File: src/rtl/wall_tracer_mux_pkg.sv
// Shared definitions for the scanline wall tracer.
// Holds the default fixed-point format, the texture column width and the trace FSM states.
package wall_tracer_mux_pkg;

    localparam int DEF_QM   = 12;
    localparam int DEF_QN   = 12;
    localparam int DEF_W    = DEF_QM + DEF_QN;
    localparam int TEX_BITS = 6;

    typedef enum logic [2:0] {
        StPrepX,
        StPrepY,
        StStep,
        StTest,
        StDone
    } state_e;

endpackage

File: src/rtl/wall_tracer_mux_recip.sv
// Combinational fixed-point reciprocal, 1/x in the same QM.QN format as the input.
// Ports:
//   i_val   - signed QM.QN operand
//   i_abs   - 1: return 1/|x| (always positive); 0: keep the sign of x
//   o_recip - result, forced to the largest positive value when 1/|x| does not fit
module wall_tracer_mux_recip #(
    parameter int W  = 24,
    parameter int QN = 12
) (
    input  logic [W-1:0] i_val,
    input  logic         i_abs,
    output logic [W-1:0] o_recip
);

    // 1.0 * 1.0 at 2*QN fractional bits, so the quotient lands on QN fractional bits.
    localparam logic [2*W-1:0] ONE_SQ  = {{(2*W-1){1'b0}}, 1'b1} << (2*QN);
    localparam logic [W-1:0]   MAX_POS = {1'b0, {(W-1){1'b1}}};

    logic           neg;
    logic [W-1:0]   mag;
    logic [W-1:0]   pos;
    logic [2*W-1:0] quot;
    logic           sat;

    assign neg     = i_val[W-1];
    assign mag     = neg ? -i_val : i_val;
    assign quot    = ONE_SQ / {{W{1'b0}}, mag};
    assign sat     = (mag == '0) || (quot > {{W{1'b0}}, MAX_POS});
    assign pos     = sat ? MAX_POS : quot[W-1:0];
    assign o_recip = (neg && !i_abs) ? -pos : pos;

endmodule

File: src/rtl/wall_tracer_mux.sv
// Per-scanline DDA wall tracer: one ray per screen row over a 2^MW x 2^MH tile map.
// Ports:
//   clk, reset (async, active high), vsync (frame init), hmax (end of line: publish + next ray)
//   playerX/Y, facingX/Y, vplaneX/Y - signed QM.QN camera state
//   o_map_col/o_map_row, i_map_val   - combinational map ROM lookup
//   o_side, o_hit, o_vdist, o_tex    - result of the last ray, updated with o_valid
//   o_overrun                        - sticky: hmax arrived before a trace finished
module wall_tracer_mux
    import wall_tracer_mux_pkg::*;
#(
    parameter int QM              = 12,
    parameter int QN              = 12,
    parameter int MAP_WIDTH_BITS  = 4,
    parameter int MAP_HEIGHT_BITS = 4,
    parameter int MAX_STEPS       = 64,
    parameter int START_OFFSET    = 272,
    parameter int ADDEND_SHIFT    = 8,
    parameter int VD_INT          = 7,
    parameter int VD_FRAC         = 9
) (
    input  logic                          clk,
    input  logic                          reset,
    input  logic                          vsync,
    input  logic                          hmax,
    input  logic [QM+QN-1:0]              playerX,
    input  logic [QM+QN-1:0]              playerY,
    input  logic [QM+QN-1:0]              facingX,
    input  logic [QM+QN-1:0]              facingY,
    input  logic [QM+QN-1:0]              vplaneX,
    input  logic [QM+QN-1:0]              vplaneY,
    output logic [MAP_WIDTH_BITS-1:0]     o_map_col,
    output logic [MAP_HEIGHT_BITS-1:0]    o_map_row,
    input  logic                          i_map_val,
    output logic                          o_side,
    output logic                          o_hit,
    output logic [VD_INT+VD_FRAC-1:0]     o_vdist,
    output logic [5:0]                    o_tex,
    output logic                          o_valid,
    output logic                          o_overrun
);

    localparam int W   = QM + QN;
    localparam int MW  = MAP_WIDTH_BITS;
    localparam int MH  = MAP_HEIGHT_BITS;
    localparam int CW  = $clog2(MAX_STEPS + 1);
    localparam int VDW = VD_INT + VD_FRAC;

    localparam logic [W-1:0] ONE_FX = {{(W-1){1'b0}}, 1'b1} << QN;
    localparam logic [W-1:0] OFFS   = W'(START_OFFSET);

    state_e                state_q, state_d;
    logic signed [W-1:0]   add_x_q, add_x_d, add_y_q, add_y_d;
    logic [W-1:0]          step_x_q, step_x_d, step_y_q, step_y_d;
    logic [W-1:0]          track_x_q, track_x_d, track_y_q, track_y_d;
    logic [MW:0]           map_x_q, map_x_d;
    logic [MH:0]           map_y_q, map_y_d;
    logic [CW-1:0]         cnt_q, cnt_d;
    logic                  side_q, side_d, hit_q, hit_d;
    logic                  side_o_q, side_o_d, hit_o_q, hit_o_d;
    logic [VDW-1:0]        vdist_o_q, vdist_o_d;
    logic [TEX_BITS-1:0]   tex_o_q, tex_o_d;
    logic                  valid_q, valid_d, overrun_q, overrun_d;

    logic signed [W-1:0]   dir_x, dir_y, add_init_x, add_init_y;
    logic                  rxi, ryi;
    logic [W-1:0]          frac_x, frac_y, partial_x, partial_y, partial_sel;
    logic [W-1:0]          recip_in, recip_out;
    logic [2*W-1:0]        track_prod;
    logic [W-1:0]          track_init;
    logic [W-1:0]          vdist_raw;
    logic                  vd_over;
    logic [VDW-1:0]        vdist_pub;
    logic signed [W-1:0]   tex_dir;
    logic [W-1:0]          tex_base, tex_sum;
    logic signed [2*W:0]   tex_prod;
    logic [TEX_BITS-1:0]   tex_pub;

    assign dir_x = $signed(facingX) + (add_x_q >>> ADDEND_SHIFT);
    assign dir_y = $signed(facingY) + (add_y_q >>> ADDEND_SHIFT);
    assign rxi   = ~dir_x[W-1] & (|dir_x);
    assign ryi   = ~dir_y[W-1] & (|dir_y);

    assign add_init_x = -($signed(vplaneX) * $signed(OFFS));
    assign add_init_y = -($signed(vplaneY) * $signed(OFFS));

    // Distance from the player to the first grid line along each axis.
    assign frac_x    = {{QM{1'b0}}, playerX[QN-1:0]};
    assign frac_y    = {{QM{1'b0}}, playerY[QN-1:0]};
    assign partial_x = rxi ? ONE_FX - frac_x : frac_x;
    assign partial_y = ryi ? ONE_FX - frac_y : frac_y;

    // One reciprocal and one multiplier serve both axes; PREP_Y selects the Y operands.
    assign recip_in    = (state_q == StPrepY) ? dir_y : dir_x;
    assign partial_sel = (state_q == StPrepY) ? partial_y : partial_x;

    wall_tracer_mux_recip #(
        .W  (W),
        .QN (QN)
    ) u_recip (
        .i_val   (recip_in),
        .i_abs   (1'b1),
        .o_recip (recip_out)
    );

    assign track_prod = recip_out * partial_sel;
    assign track_init = W'(track_prod >> QN);

    // Result formatting: distance to the wall and the texture column along the hit face.
    assign vdist_raw = side_q ? track_y_q - step_y_q : track_x_q - step_x_q;
    assign vd_over   = |(vdist_raw >> (QN + VD_INT));
    assign vdist_pub = (hit_q && !vd_over) ? VDW'(vdist_raw >> (QN - VD_FRAC)) : '1;
    assign tex_dir   = side_q ? dir_x : dir_y;
    assign tex_base  = side_q ? playerX : playerY;
    assign tex_prod  = $signed({1'b0, vdist_raw}) * tex_dir;
    assign tex_sum   = tex_base + W'(tex_prod >>> QN);
    assign tex_pub   = TEX_BITS'(tex_sum >> (QN - TEX_BITS));

    always_comb begin
        state_d   = state_q;
        add_x_d   = add_x_q;
        add_y_d   = add_y_q;
        step_x_d  = step_x_q;
        step_y_d  = step_y_q;
        track_x_d = track_x_q;
        track_y_d = track_y_q;
        map_x_d   = map_x_q;
        map_y_d   = map_y_q;
        cnt_d     = cnt_q;
        side_d    = side_q;
        hit_d     = hit_q;
        side_o_d  = side_o_q;
        hit_o_d   = hit_o_q;
        vdist_o_d = vdist_o_q;
        tex_o_d   = tex_o_q;
        valid_d   = 1'b0;
        overrun_d = overrun_q;

        if (vsync) begin
            state_d   = StPrepX;
            add_x_d   = add_init_x;
            add_y_d   = add_init_y;
            overrun_d = 1'b0;
        end else if (hmax) begin
            valid_d = 1'b1;
            add_x_d = add_x_q + $signed(vplaneX);
            add_y_d = add_y_q + $signed(vplaneY);
            state_d = StPrepX;
            if (state_q == StDone) begin
                side_o_d  = side_q;
                hit_o_d   = hit_q;
                vdist_o_d = vdist_pub;
                tex_o_d   = tex_pub;
            end else begin
                side_o_d  = 1'b0;
                hit_o_d   = 1'b0;
                vdist_o_d = '1;
                tex_o_d   = '0;
                overrun_d = 1'b1;
            end
        end else begin
            unique case (state_q)
                StPrepX: begin
                    step_x_d  = recip_out;
                    track_x_d = track_init;
                    state_d   = StPrepY;
                end
                StPrepY: begin
                    step_y_d  = recip_out;
                    track_y_d = track_init;
                    map_x_d   = {1'b0, playerX[QN+MW-1:QN]};
                    map_y_d   = {1'b0, playerY[QN+MH-1:QN]};
                    cnt_d     = '0;
                    state_d   = StStep;
                end
                StStep: begin
                    if (track_x_q < track_y_q) begin
                        map_x_d   = map_x_q + {{MW{~rxi}}, 1'b1};
                        track_x_d = track_x_q + step_x_q;
                        side_d    = 1'b0;
                    end else begin
                        map_y_d   = map_y_q + {{MH{~ryi}}, 1'b1};
                        track_y_d = track_y_q + step_y_q;
                        side_d    = 1'b1;
                    end
                    cnt_d   = cnt_q + CW'(1);
                    state_d = StTest;
                end
                StTest: begin
                    // The extra top bit of the map registers flags a step off either edge.
                    if (i_map_val) begin
                        hit_d   = 1'b1;
                        state_d = StDone;
                    end else if (map_x_q[MW] || map_y_q[MH] || cnt_q == CW'(MAX_STEPS)) begin
                        hit_d   = 1'b0;
                        state_d = StDone;
                    end else begin
                        state_d = StStep;
                    end
                end
                StDone:  state_d = StDone;
                default: state_d = StPrepX;
            endcase
        end
    end

    always_ff @(posedge clk or posedge reset) begin
        if (reset) begin
            state_q   <= StPrepX;
            add_x_q   <= '0;
            add_y_q   <= '0;
            step_x_q  <= '0;
            step_y_q  <= '0;
            track_x_q <= '0;
            track_y_q <= '0;
            map_x_q   <= '0;
            map_y_q   <= '0;
            cnt_q     <= '0;
            side_q    <= 1'b0;
            hit_q     <= 1'b0;
            side_o_q  <= 1'b0;
            hit_o_q   <= 1'b0;
            vdist_o_q <= '0;
            tex_o_q   <= '0;
            valid_q   <= 1'b0;
            overrun_q <= 1'b0;
        end else begin
            state_q   <= state_d;
            add_x_q   <= add_x_d;
            add_y_q   <= add_y_d;
            step_x_q  <= step_x_d;
            step_y_q  <= step_y_d;
            track_x_q <= track_x_d;
            track_y_q <= track_y_d;
            map_x_q   <= map_x_d;
            map_y_q   <= map_y_d;
            cnt_q     <= cnt_d;
            side_q    <= side_d;
            hit_q     <= hit_d;
            side_o_q  <= side_o_d;
            hit_o_q   <= hit_o_d;
            vdist_o_q <= vdist_o_d;
            tex_o_q   <= tex_o_d;
            valid_q   <= valid_d;
            overrun_q <= overrun_d;
        end
    end

    assign o_map_col = map_x_q[MW-1:0];
    assign o_map_row = map_y_q[MH-1:0];
    assign o_side    = side_o_q;
    assign o_hit     = hit_o_q;
    assign o_vdist   = vdist_o_q;
    assign o_tex     = tex_o_q;
    assign o_valid   = valid_q;
    assign o_overrun = overrun_q;

endmodule

File: config.mk
export PLATFORM = asap7
export DESIGN_NAME = wall_tracer_mux
export DESIGN_NICKNAME = d
export VERILOG_FILES = /design/src/rtl/wall_tracer_mux_pkg.sv /design/src/rtl/wall_tracer_mux_recip.sv /design/src/rtl/wall_tracer_mux.sv
export SDC_FILE = /design/constraint.sdc
export NUM_CORES = 2
export LEC_CHECK = 0
export ABC_CLOCK_PERIOD_IN_PS = 9370
export BUFFER_PORTS_ARGS = -buffer_cell BUFx2_ASAP7_75t_R
export CAP_MARGIN = 20
export CORE_MARGIN = 1
export CORE_UTILIZATION = 60
export CORNER = BC
export CTS_CLUSTER_SIZE = 12
export DETAILED_ROUTE_END_ITERATION = 12
export PLACE_DENSITY = 0.79
export SLEW_MARGIN = 0
export SYNTH_ARGS = -nofsm -noshare
export SYNTH_HDL_FRONTEND = slang
export SYNTH_SLANG_ARGS = --single-unit
File: constraint.sdc
# times in ps, capacitances in fF
create_clock -name clk -period 9370 [get_ports clk]
set_clock_uncertainty 20 [all_clocks]
set_input_delay 937 -clock clk [delete_from_list [all_inputs] [get_ports clk]]
set_output_delay 937 -clock clk [all_outputs]
set_load 0.5 [all_outputs]
# Word-level counts from Yosys, hierarchy flattened
# Index checks and enable logic that the tools add are counted.
# W data, S select, Z words.
[classes] shifts=0 n_bitwise=8 n_addsub=17 multipliers=4 eq_ne=8 reduce_logical=24 muxes=40 n_div=1 order_cmp=2
[op_table] cell="$mux W24" n=14
[op_table] cell="$add A24 B24 Y24" n=4
[op_table] cell="$pmux W24 S2" n=2
[op_table] cell="$neg A24 Y24" n=3
[op_table] cell="$add A24 B16 Y24" n=2
[op_table] cell="$div A25 B24 Y48 const A" n=1
[op_table] cell="$gt A48 B23 Y1 const B" n=1
[op_table] cell="$mul A24 B6 Y20 const B" n=2
[op_table] cell="$reduce_or A24 Y1" n=2
[op_table] cell="$sub A24 B24 Y24" n=2
[op_table] cell="$mul A24 B24 Y36" n=1
[op_table] cell="$mux W16" n=2
[op_table] cell="$sub A13 B12 Y14 const A" n=2
[op_table] cell="$mul A25 B24 Y24" n=1
[op_table] cell="$logic_not A24 Y1" n=1
[op_table] cell="$lt A24 B24 Y1" n=1
[op_table] cell="$pmux W5 S2" n=2
[op_table] cell="$reduce_and A4 Y1" n=4
[op_table] cell="$pmux W3 S5" n=1
[op_table] cell="$pmux W7 S2" n=1
[op_table] cell="$add A12 B12 Y12" n=1
[op_table] cell="$mux W12" n=1
[op_table] cell="$mux W3" n=4
[op_table] cell="$reduce_and A3 Y1" n=4
[op_table] cell="19 further kinds" n=45
[word_totals] memories=0 mem_bits_rw=0 latch_bits=0 register_bits=192 mem_bits_ro=0

# Logic depth before layout (Yosys ltp)
[logic_depth] depth_word=10 ltp_mapped=202 ltp_nobuf=167

# By module
# Synthesis repeated with hierarchy kept, for this count alone.
[hier_totals] cells_unflattened=8846 area_unflattened_um2=1023.093
[modules_own_cells] module="wall_tracer_mux" seq_area_each_um2=72.783 cells_per_inst=5282 area_each_um2=619.796 n_inst=1
[modules_own_cells] module="wall_tracer_mux_recip" seq_area_each_um2=0.000 cells_per_inst=3564 area_each_um2=403.297 n_inst=1

# Worst setup path after synthesis
# OpenSTA, ideal clock, no wires.
[synth_path] path_kind="input port to flip-flop" start="input port facingX[0]" end="register track_x_q[20]" stages=188 setup_ps=14.7 required_time_ps=9335.3 n_path_buf=23 arrival_ps=5143.3 setup_slack_ps=4191.9 path_cell_list="AND2x2 FAx1 XNOR2x2 XNOR2x2 AND3x1 NAND2x1 NAND2x1 NAND3x1 OR3x1 OR5x1 OR5x1 AO211x2 AO22x1 OR5x1 BUFx3 OR5x1 OAI21x1 NAND2x2 [... 152 more ...] INVx1 FAx1 OR2x2 AOI211x1 INVx1 OA21x2 NAND2x1 AOI221x1 OA31x2 MAJx2 MAJx2 OA21x2 OA21x2 OA21x2 OR5x1 OA211x2 XNOR2x1 AO31x2"
[synth_via] elab_chain_len=10 elab_cells_between_ends=16 cone_classes="add/sub: 2; mul: 1; div: 1; order compare: 1; mux: 6; bitwise: 2; reduce/logical: 3"
[synth_lines] element="start: declaration" line_no="wall_tracer_mux.sv:27" rtl="input logic [QM+QN-1:0] facingX,"
[synth_lines] element="$add A24 B16 Y24 (*)" line_no="wall_tracer_mux.sv:78" rtl="assign dir_x = $signed(facingX) + (add_x_q >>> ADDEND_SHIFT);"
[synth_lines] element="$mux W24" line_no="wall_tracer_mux.sv:93" rtl="assign recip_in = (state_q == StPrepY) ? dir_y : dir_x;"
[synth_lines] element="$neg A24 Y24" line_no="wall_tracer_mux_recip.sv:26" rtl="assign mag = neg ? -i_val : i_val;"
[synth_lines] element="$mux W24" line_no="wall_tracer_mux_recip.sv:26"
[synth_lines] element="$div A25 B24 Y48" line_no="wall_tracer_mux_recip.sv:27" rtl="assign quot = ONE_SQ / {{W{1'b0}}, mag};"
[synth_lines] element="$gt A48 B23 Y1" line_no="wall_tracer_mux_recip.sv:28" rtl="assign sat = (mag == '0) || (quot > {{W{1'b0}}, MAX_POS});"
[synth_lines] element="$logic_or A1 B1 Y1" line_no="wall_tracer_mux_recip.sv:28"
[synth_lines] element="$mux W24" line_no="wall_tracer_mux_recip.sv:29" rtl="assign pos = sat ? MAX_POS : quot[W-1:0];"
[synth_lines] element="$mul A24 B24 Y36 (*)" line_no="wall_tracer_mux.sv:105" rtl="assign track_prod = recip_out * partial_sel;"
[synth_lines] element="$pmux W24 S2 (*)" line_no="wall_tracer_mux.sv:161" rtl="unique case (state_q)"
[synth_lines] element="end signal: assignment" line_no="wall_tracer_mux.sv:232" rtl="track_x_q <= track_x_d;"
[synth_lines] element="end: declaration" line_no="wall_tracer_mux.sv:54" rtl="logic [W-1:0] track_x_q, track_x_d, track_y_q, track_y_d;"
# Mark *: on every way between the ends. The rest lies on a longest branch, timed or not.
# A chain may end at the register's enable or synchronous reset.

# Final worst setup path
[layout_path] start="input port facingY[0]" end="register track_y_q[20]"
[layout_via] elab_chain_len=10 elab_cells_between_ends=16 cone_classes="add/sub: 2; mul: 1; div: 1; order compare: 1; mux: 6; bitwise: 2; reduce/logical: 3"
[layout_lines] element="start: declaration" line_no="wall_tracer_mux.sv:28" rtl="input logic [QM+QN-1:0] facingY,"
[layout_lines] element="$add A24 B16 Y24 (*)" line_no="wall_tracer_mux.sv:79" rtl="assign dir_y = $signed(facingY) + (add_y_q >>> ADDEND_SHIFT);"
[layout_lines] element="$mux W24" line_no="wall_tracer_mux.sv:93"
[layout_lines] element="$neg A24 Y24" line_no="wall_tracer_mux_recip.sv:26"
[layout_lines] element="$mux W24" line_no="wall_tracer_mux_recip.sv:26"
[layout_lines] element="$div A25 B24 Y48" line_no="wall_tracer_mux_recip.sv:27"
[layout_lines] element="$gt A48 B23 Y1" line_no="wall_tracer_mux_recip.sv:28"
[layout_lines] element="$logic_or A1 B1 Y1" line_no="wall_tracer_mux_recip.sv:28"
[layout_lines] element="$mux W24" line_no="wall_tracer_mux_recip.sv:29"
[layout_lines] element="$mul A24 B24 Y36 (*)" line_no="wall_tracer_mux.sv:105"
[layout_lines] element="$pmux W24 S2 (*)" line_no="wall_tracer_mux.sv:161"
[layout_lines] element="end signal: assignment" line_no="wall_tracer_mux.sv:233" rtl="track_y_q <= track_y_d;"
[layout_lines] element="end: declaration" line_no="wall_tracer_mux.sv:54"
# Marks and branches as above.

==> run metrics <==
GRT Util Overall 16.6%; minimum clock period 6447 ps; FF-to-FF End track_y_q[20]; # setup viols final 0; relative slew slack -6.13%; Port Buffers 166; post-CTS setup buffers 0; Worst path slowest cell OR3x1; GPL Wtd Cong 0.660; drt via density 8.90; # diodes 0; clk sinks 190; Worst path top cell family by delay compound AO/OA/AOI/OAI gates; Crit path depth 168; Tcrit/Tclk final 68.8%; vias in the first global route 74000; Starting Density 60.5%; CTS tree built; CP Capture Type flip-flop; GRT overflow 0; die area 0.00190 sq mm; CP Max Fanout 32; cts repair resizes 0; CP Capture Point track_y_q[20]; FF-to-FF Start add_x_q[8]; DRT Pass-1 Iters 5; Rows 153; most frequent cells in the layout INVx1, AND2x2, XNOR2x2; CP Buf/Inv Count 11; H-tree levels 4; final WL 27200 um; final hold violations 0; FILL cells 8684; max incr delay on CP 98 ps; global-route wire length before repair 40600 um; fin nets 9490; Cells after Synth 9037; IO Count 183; Worst path most repeated cell AO21x1; Setup crit start kind primary input; count of state elements after synthesis 190; Die X 43.6 um; Slew Limit Fails 19; Hold Path Class flip-flop to flip-flop; TritonCTS Buffers 17; Netlist cell types 59; status complete, but fails checks; Synth Warn # 1; DP Wirelength 21100 um; f_max 0.155 GHz; Vias 82800; Skew-Pair Late Insertion Delay 71 ps; Avg WL per Cell 2.92 um; Remaining DRCs 0; post-route ant nets 0; Data arrival, critical path 6475 ps; Die Ht 43.6 um; setup tns final 0 ps; Clock Pin Slew Worst Setup and Hold Paths 16 ps; Root Driver BUFx8; Cell Area, Synth 0.00104 sq mm; required time worst endpoint 9399 ps; largest net degree at the start of global routing 82; R2R Setup Slk 3735 ps; max-cap viol count 0; Worst Tran Pin Value 340 ps; worst reg2reg path depth 169; share of cells above drive strength 1 44.1%; RSZ-0062 raised after global routing no; hold_buf cts 0; core area 0.00172 sq mm; most common cell after layout, fill and taps aside INVx1; critical path class primary input to flip-flop; CTS max path bufs 2; Avg Cell Area, Syn 0.115 sq um; DRT iter0 DRCs 2058; Synth Flop Type DFFASRHQNx1; failing checks slew limit; sequential-to-total area share from yosys stat 6.93%; CP Launch Point facingY[0]; ys async rst share 100%; P&R area growth vs syn 0.0884%
==> cell usage after synthesis (258+ instances only) <==
| master | number | share of area [%] |
|---|---|---|
| AND3x1 | 292 | 2.5 |
| BUFx2 | 419 | 2.9 |
| AND2x2 | 982 | 8.3 |
| XNOR2x2 | 920 | 14 |
| MAJx2 | 496 | 6.3 |
| AO21x1 | 632 | 5.3 |
| NAND2x1 | 659 | 5.5 |
| FAx1 | 438 | 8.6 |
| XOR2x2 | 258 | 4.0 |
| OA21x2 | 402 | 3.9 |
| NOR2x1 | 268 | 2.3 |
| INVx1 | 990 | 4.2 |
==> state kept, by name, summed over array words and instances, names as in the netlist <==
register   flops
state_q        3
step_y_q      23
add_x_q       24
map_y_q        5
side_q         1
o_tex          6
o_vdist       16
o_side         1
o_hit          1
map_x_q        5
o_overrun      1
track_x_q     24
step_x_q      23
add_y_q       24
hit_q          1
o_valid        1
cnt_q          7
track_y_q     24
==> metrics by stage <==
step / cell area [sq um] / utilization [%] / hold WS (ps) / setup WS (ps) / cells
detailed placement: 1030 / 60.1 / 19.0 / 2933 / 9264
global placement: 1030 / 60.0 / 18.5 / 2970 / 9263
floorplan: 1050 / - / 17.3 / 4192 / 9226
CTS: 1040 / 60.6 / 19.2 / 2996 / 9295
finish: 1040 / 60.6 / 18.9 / 2923 / 9298
global route: 1040 / 60.6 / 20.0 / 2817 / 9298
==> kinds of logic (layout without fill, tap and decap cells) <==
kind of cell,Yosys count,in the layout,share of synthesized area [%]
xor gates and xnor gates,1193,1193,18.4
other,1,190,0.00421
AOI/OAI and AO/OA,2130,2130,24.4
buffers and inverters,1561,1250,8.54
adders and majority gates,934,934,14.9
and+or+nand+nor,3028,3028,26.8
DFF,190,190,6.93
==> worst reg2reg max path: cells and delay by family (launching register included) <==
family	cells	stage delay, ps
flops	1	55
compound gates	82	2752
fa+ha+maj	11	375
simple gates	52	1781
xor+xnor	14	411
buf+inv	10	223
==> worst min-delay path by stage <==
stage / start / to / depth (start not counted)
floorplan: o_vdist[0] / o_vdist[0] / 1
global placement: o_tex[3] / o_tex[3] / 1
detailed placement: o_vdist[4] / o_vdist[4] / 1
CTS: o_vdist[4] / o_vdist[4] / 1
global route: o_tex[0] / o_tex[0] / 1
finish: o_vdist[15] / o_vdist[15] / 1
==> final cells by class <==
cell class | count | area (sq um) | share of cell area, %
clock buffer | 20 | 5.95 | 0.571
tie | 190 | 8.31 | 0.798
multi-input combinational | 7285 | 879 | 84.5
timing repair buffer | 221 | 17.8 | 1.71
tap | 383 | 11.2 | 1.07
clock inverter | 11 | 2.74 | 0.263
sequential | 190 | 72.0 | 6.92
inverter | 998 | 43.8 | 4.21
==> layer usage <==
metal | global-route usage, % | wire length (um) | share of wire [%] | up-vias
M5 | 2.55 | 672 | 2.5 | 27
M2 | 37.6 | 8540 | 31 | 45900
M7 | 0 | 0 | 0 | -
M6 | 0 | 22 | 0.081 | 0
M3 | 35.0 | 13500 | 50 | 7204
M1 | - | - | - | 29000
M4 | 5.59 | 4420 | 16 | 629
Power is left out: the tool's default activity adds up to more than one toggle a clock period on the data nets, which glitch-free logic cannot reach.
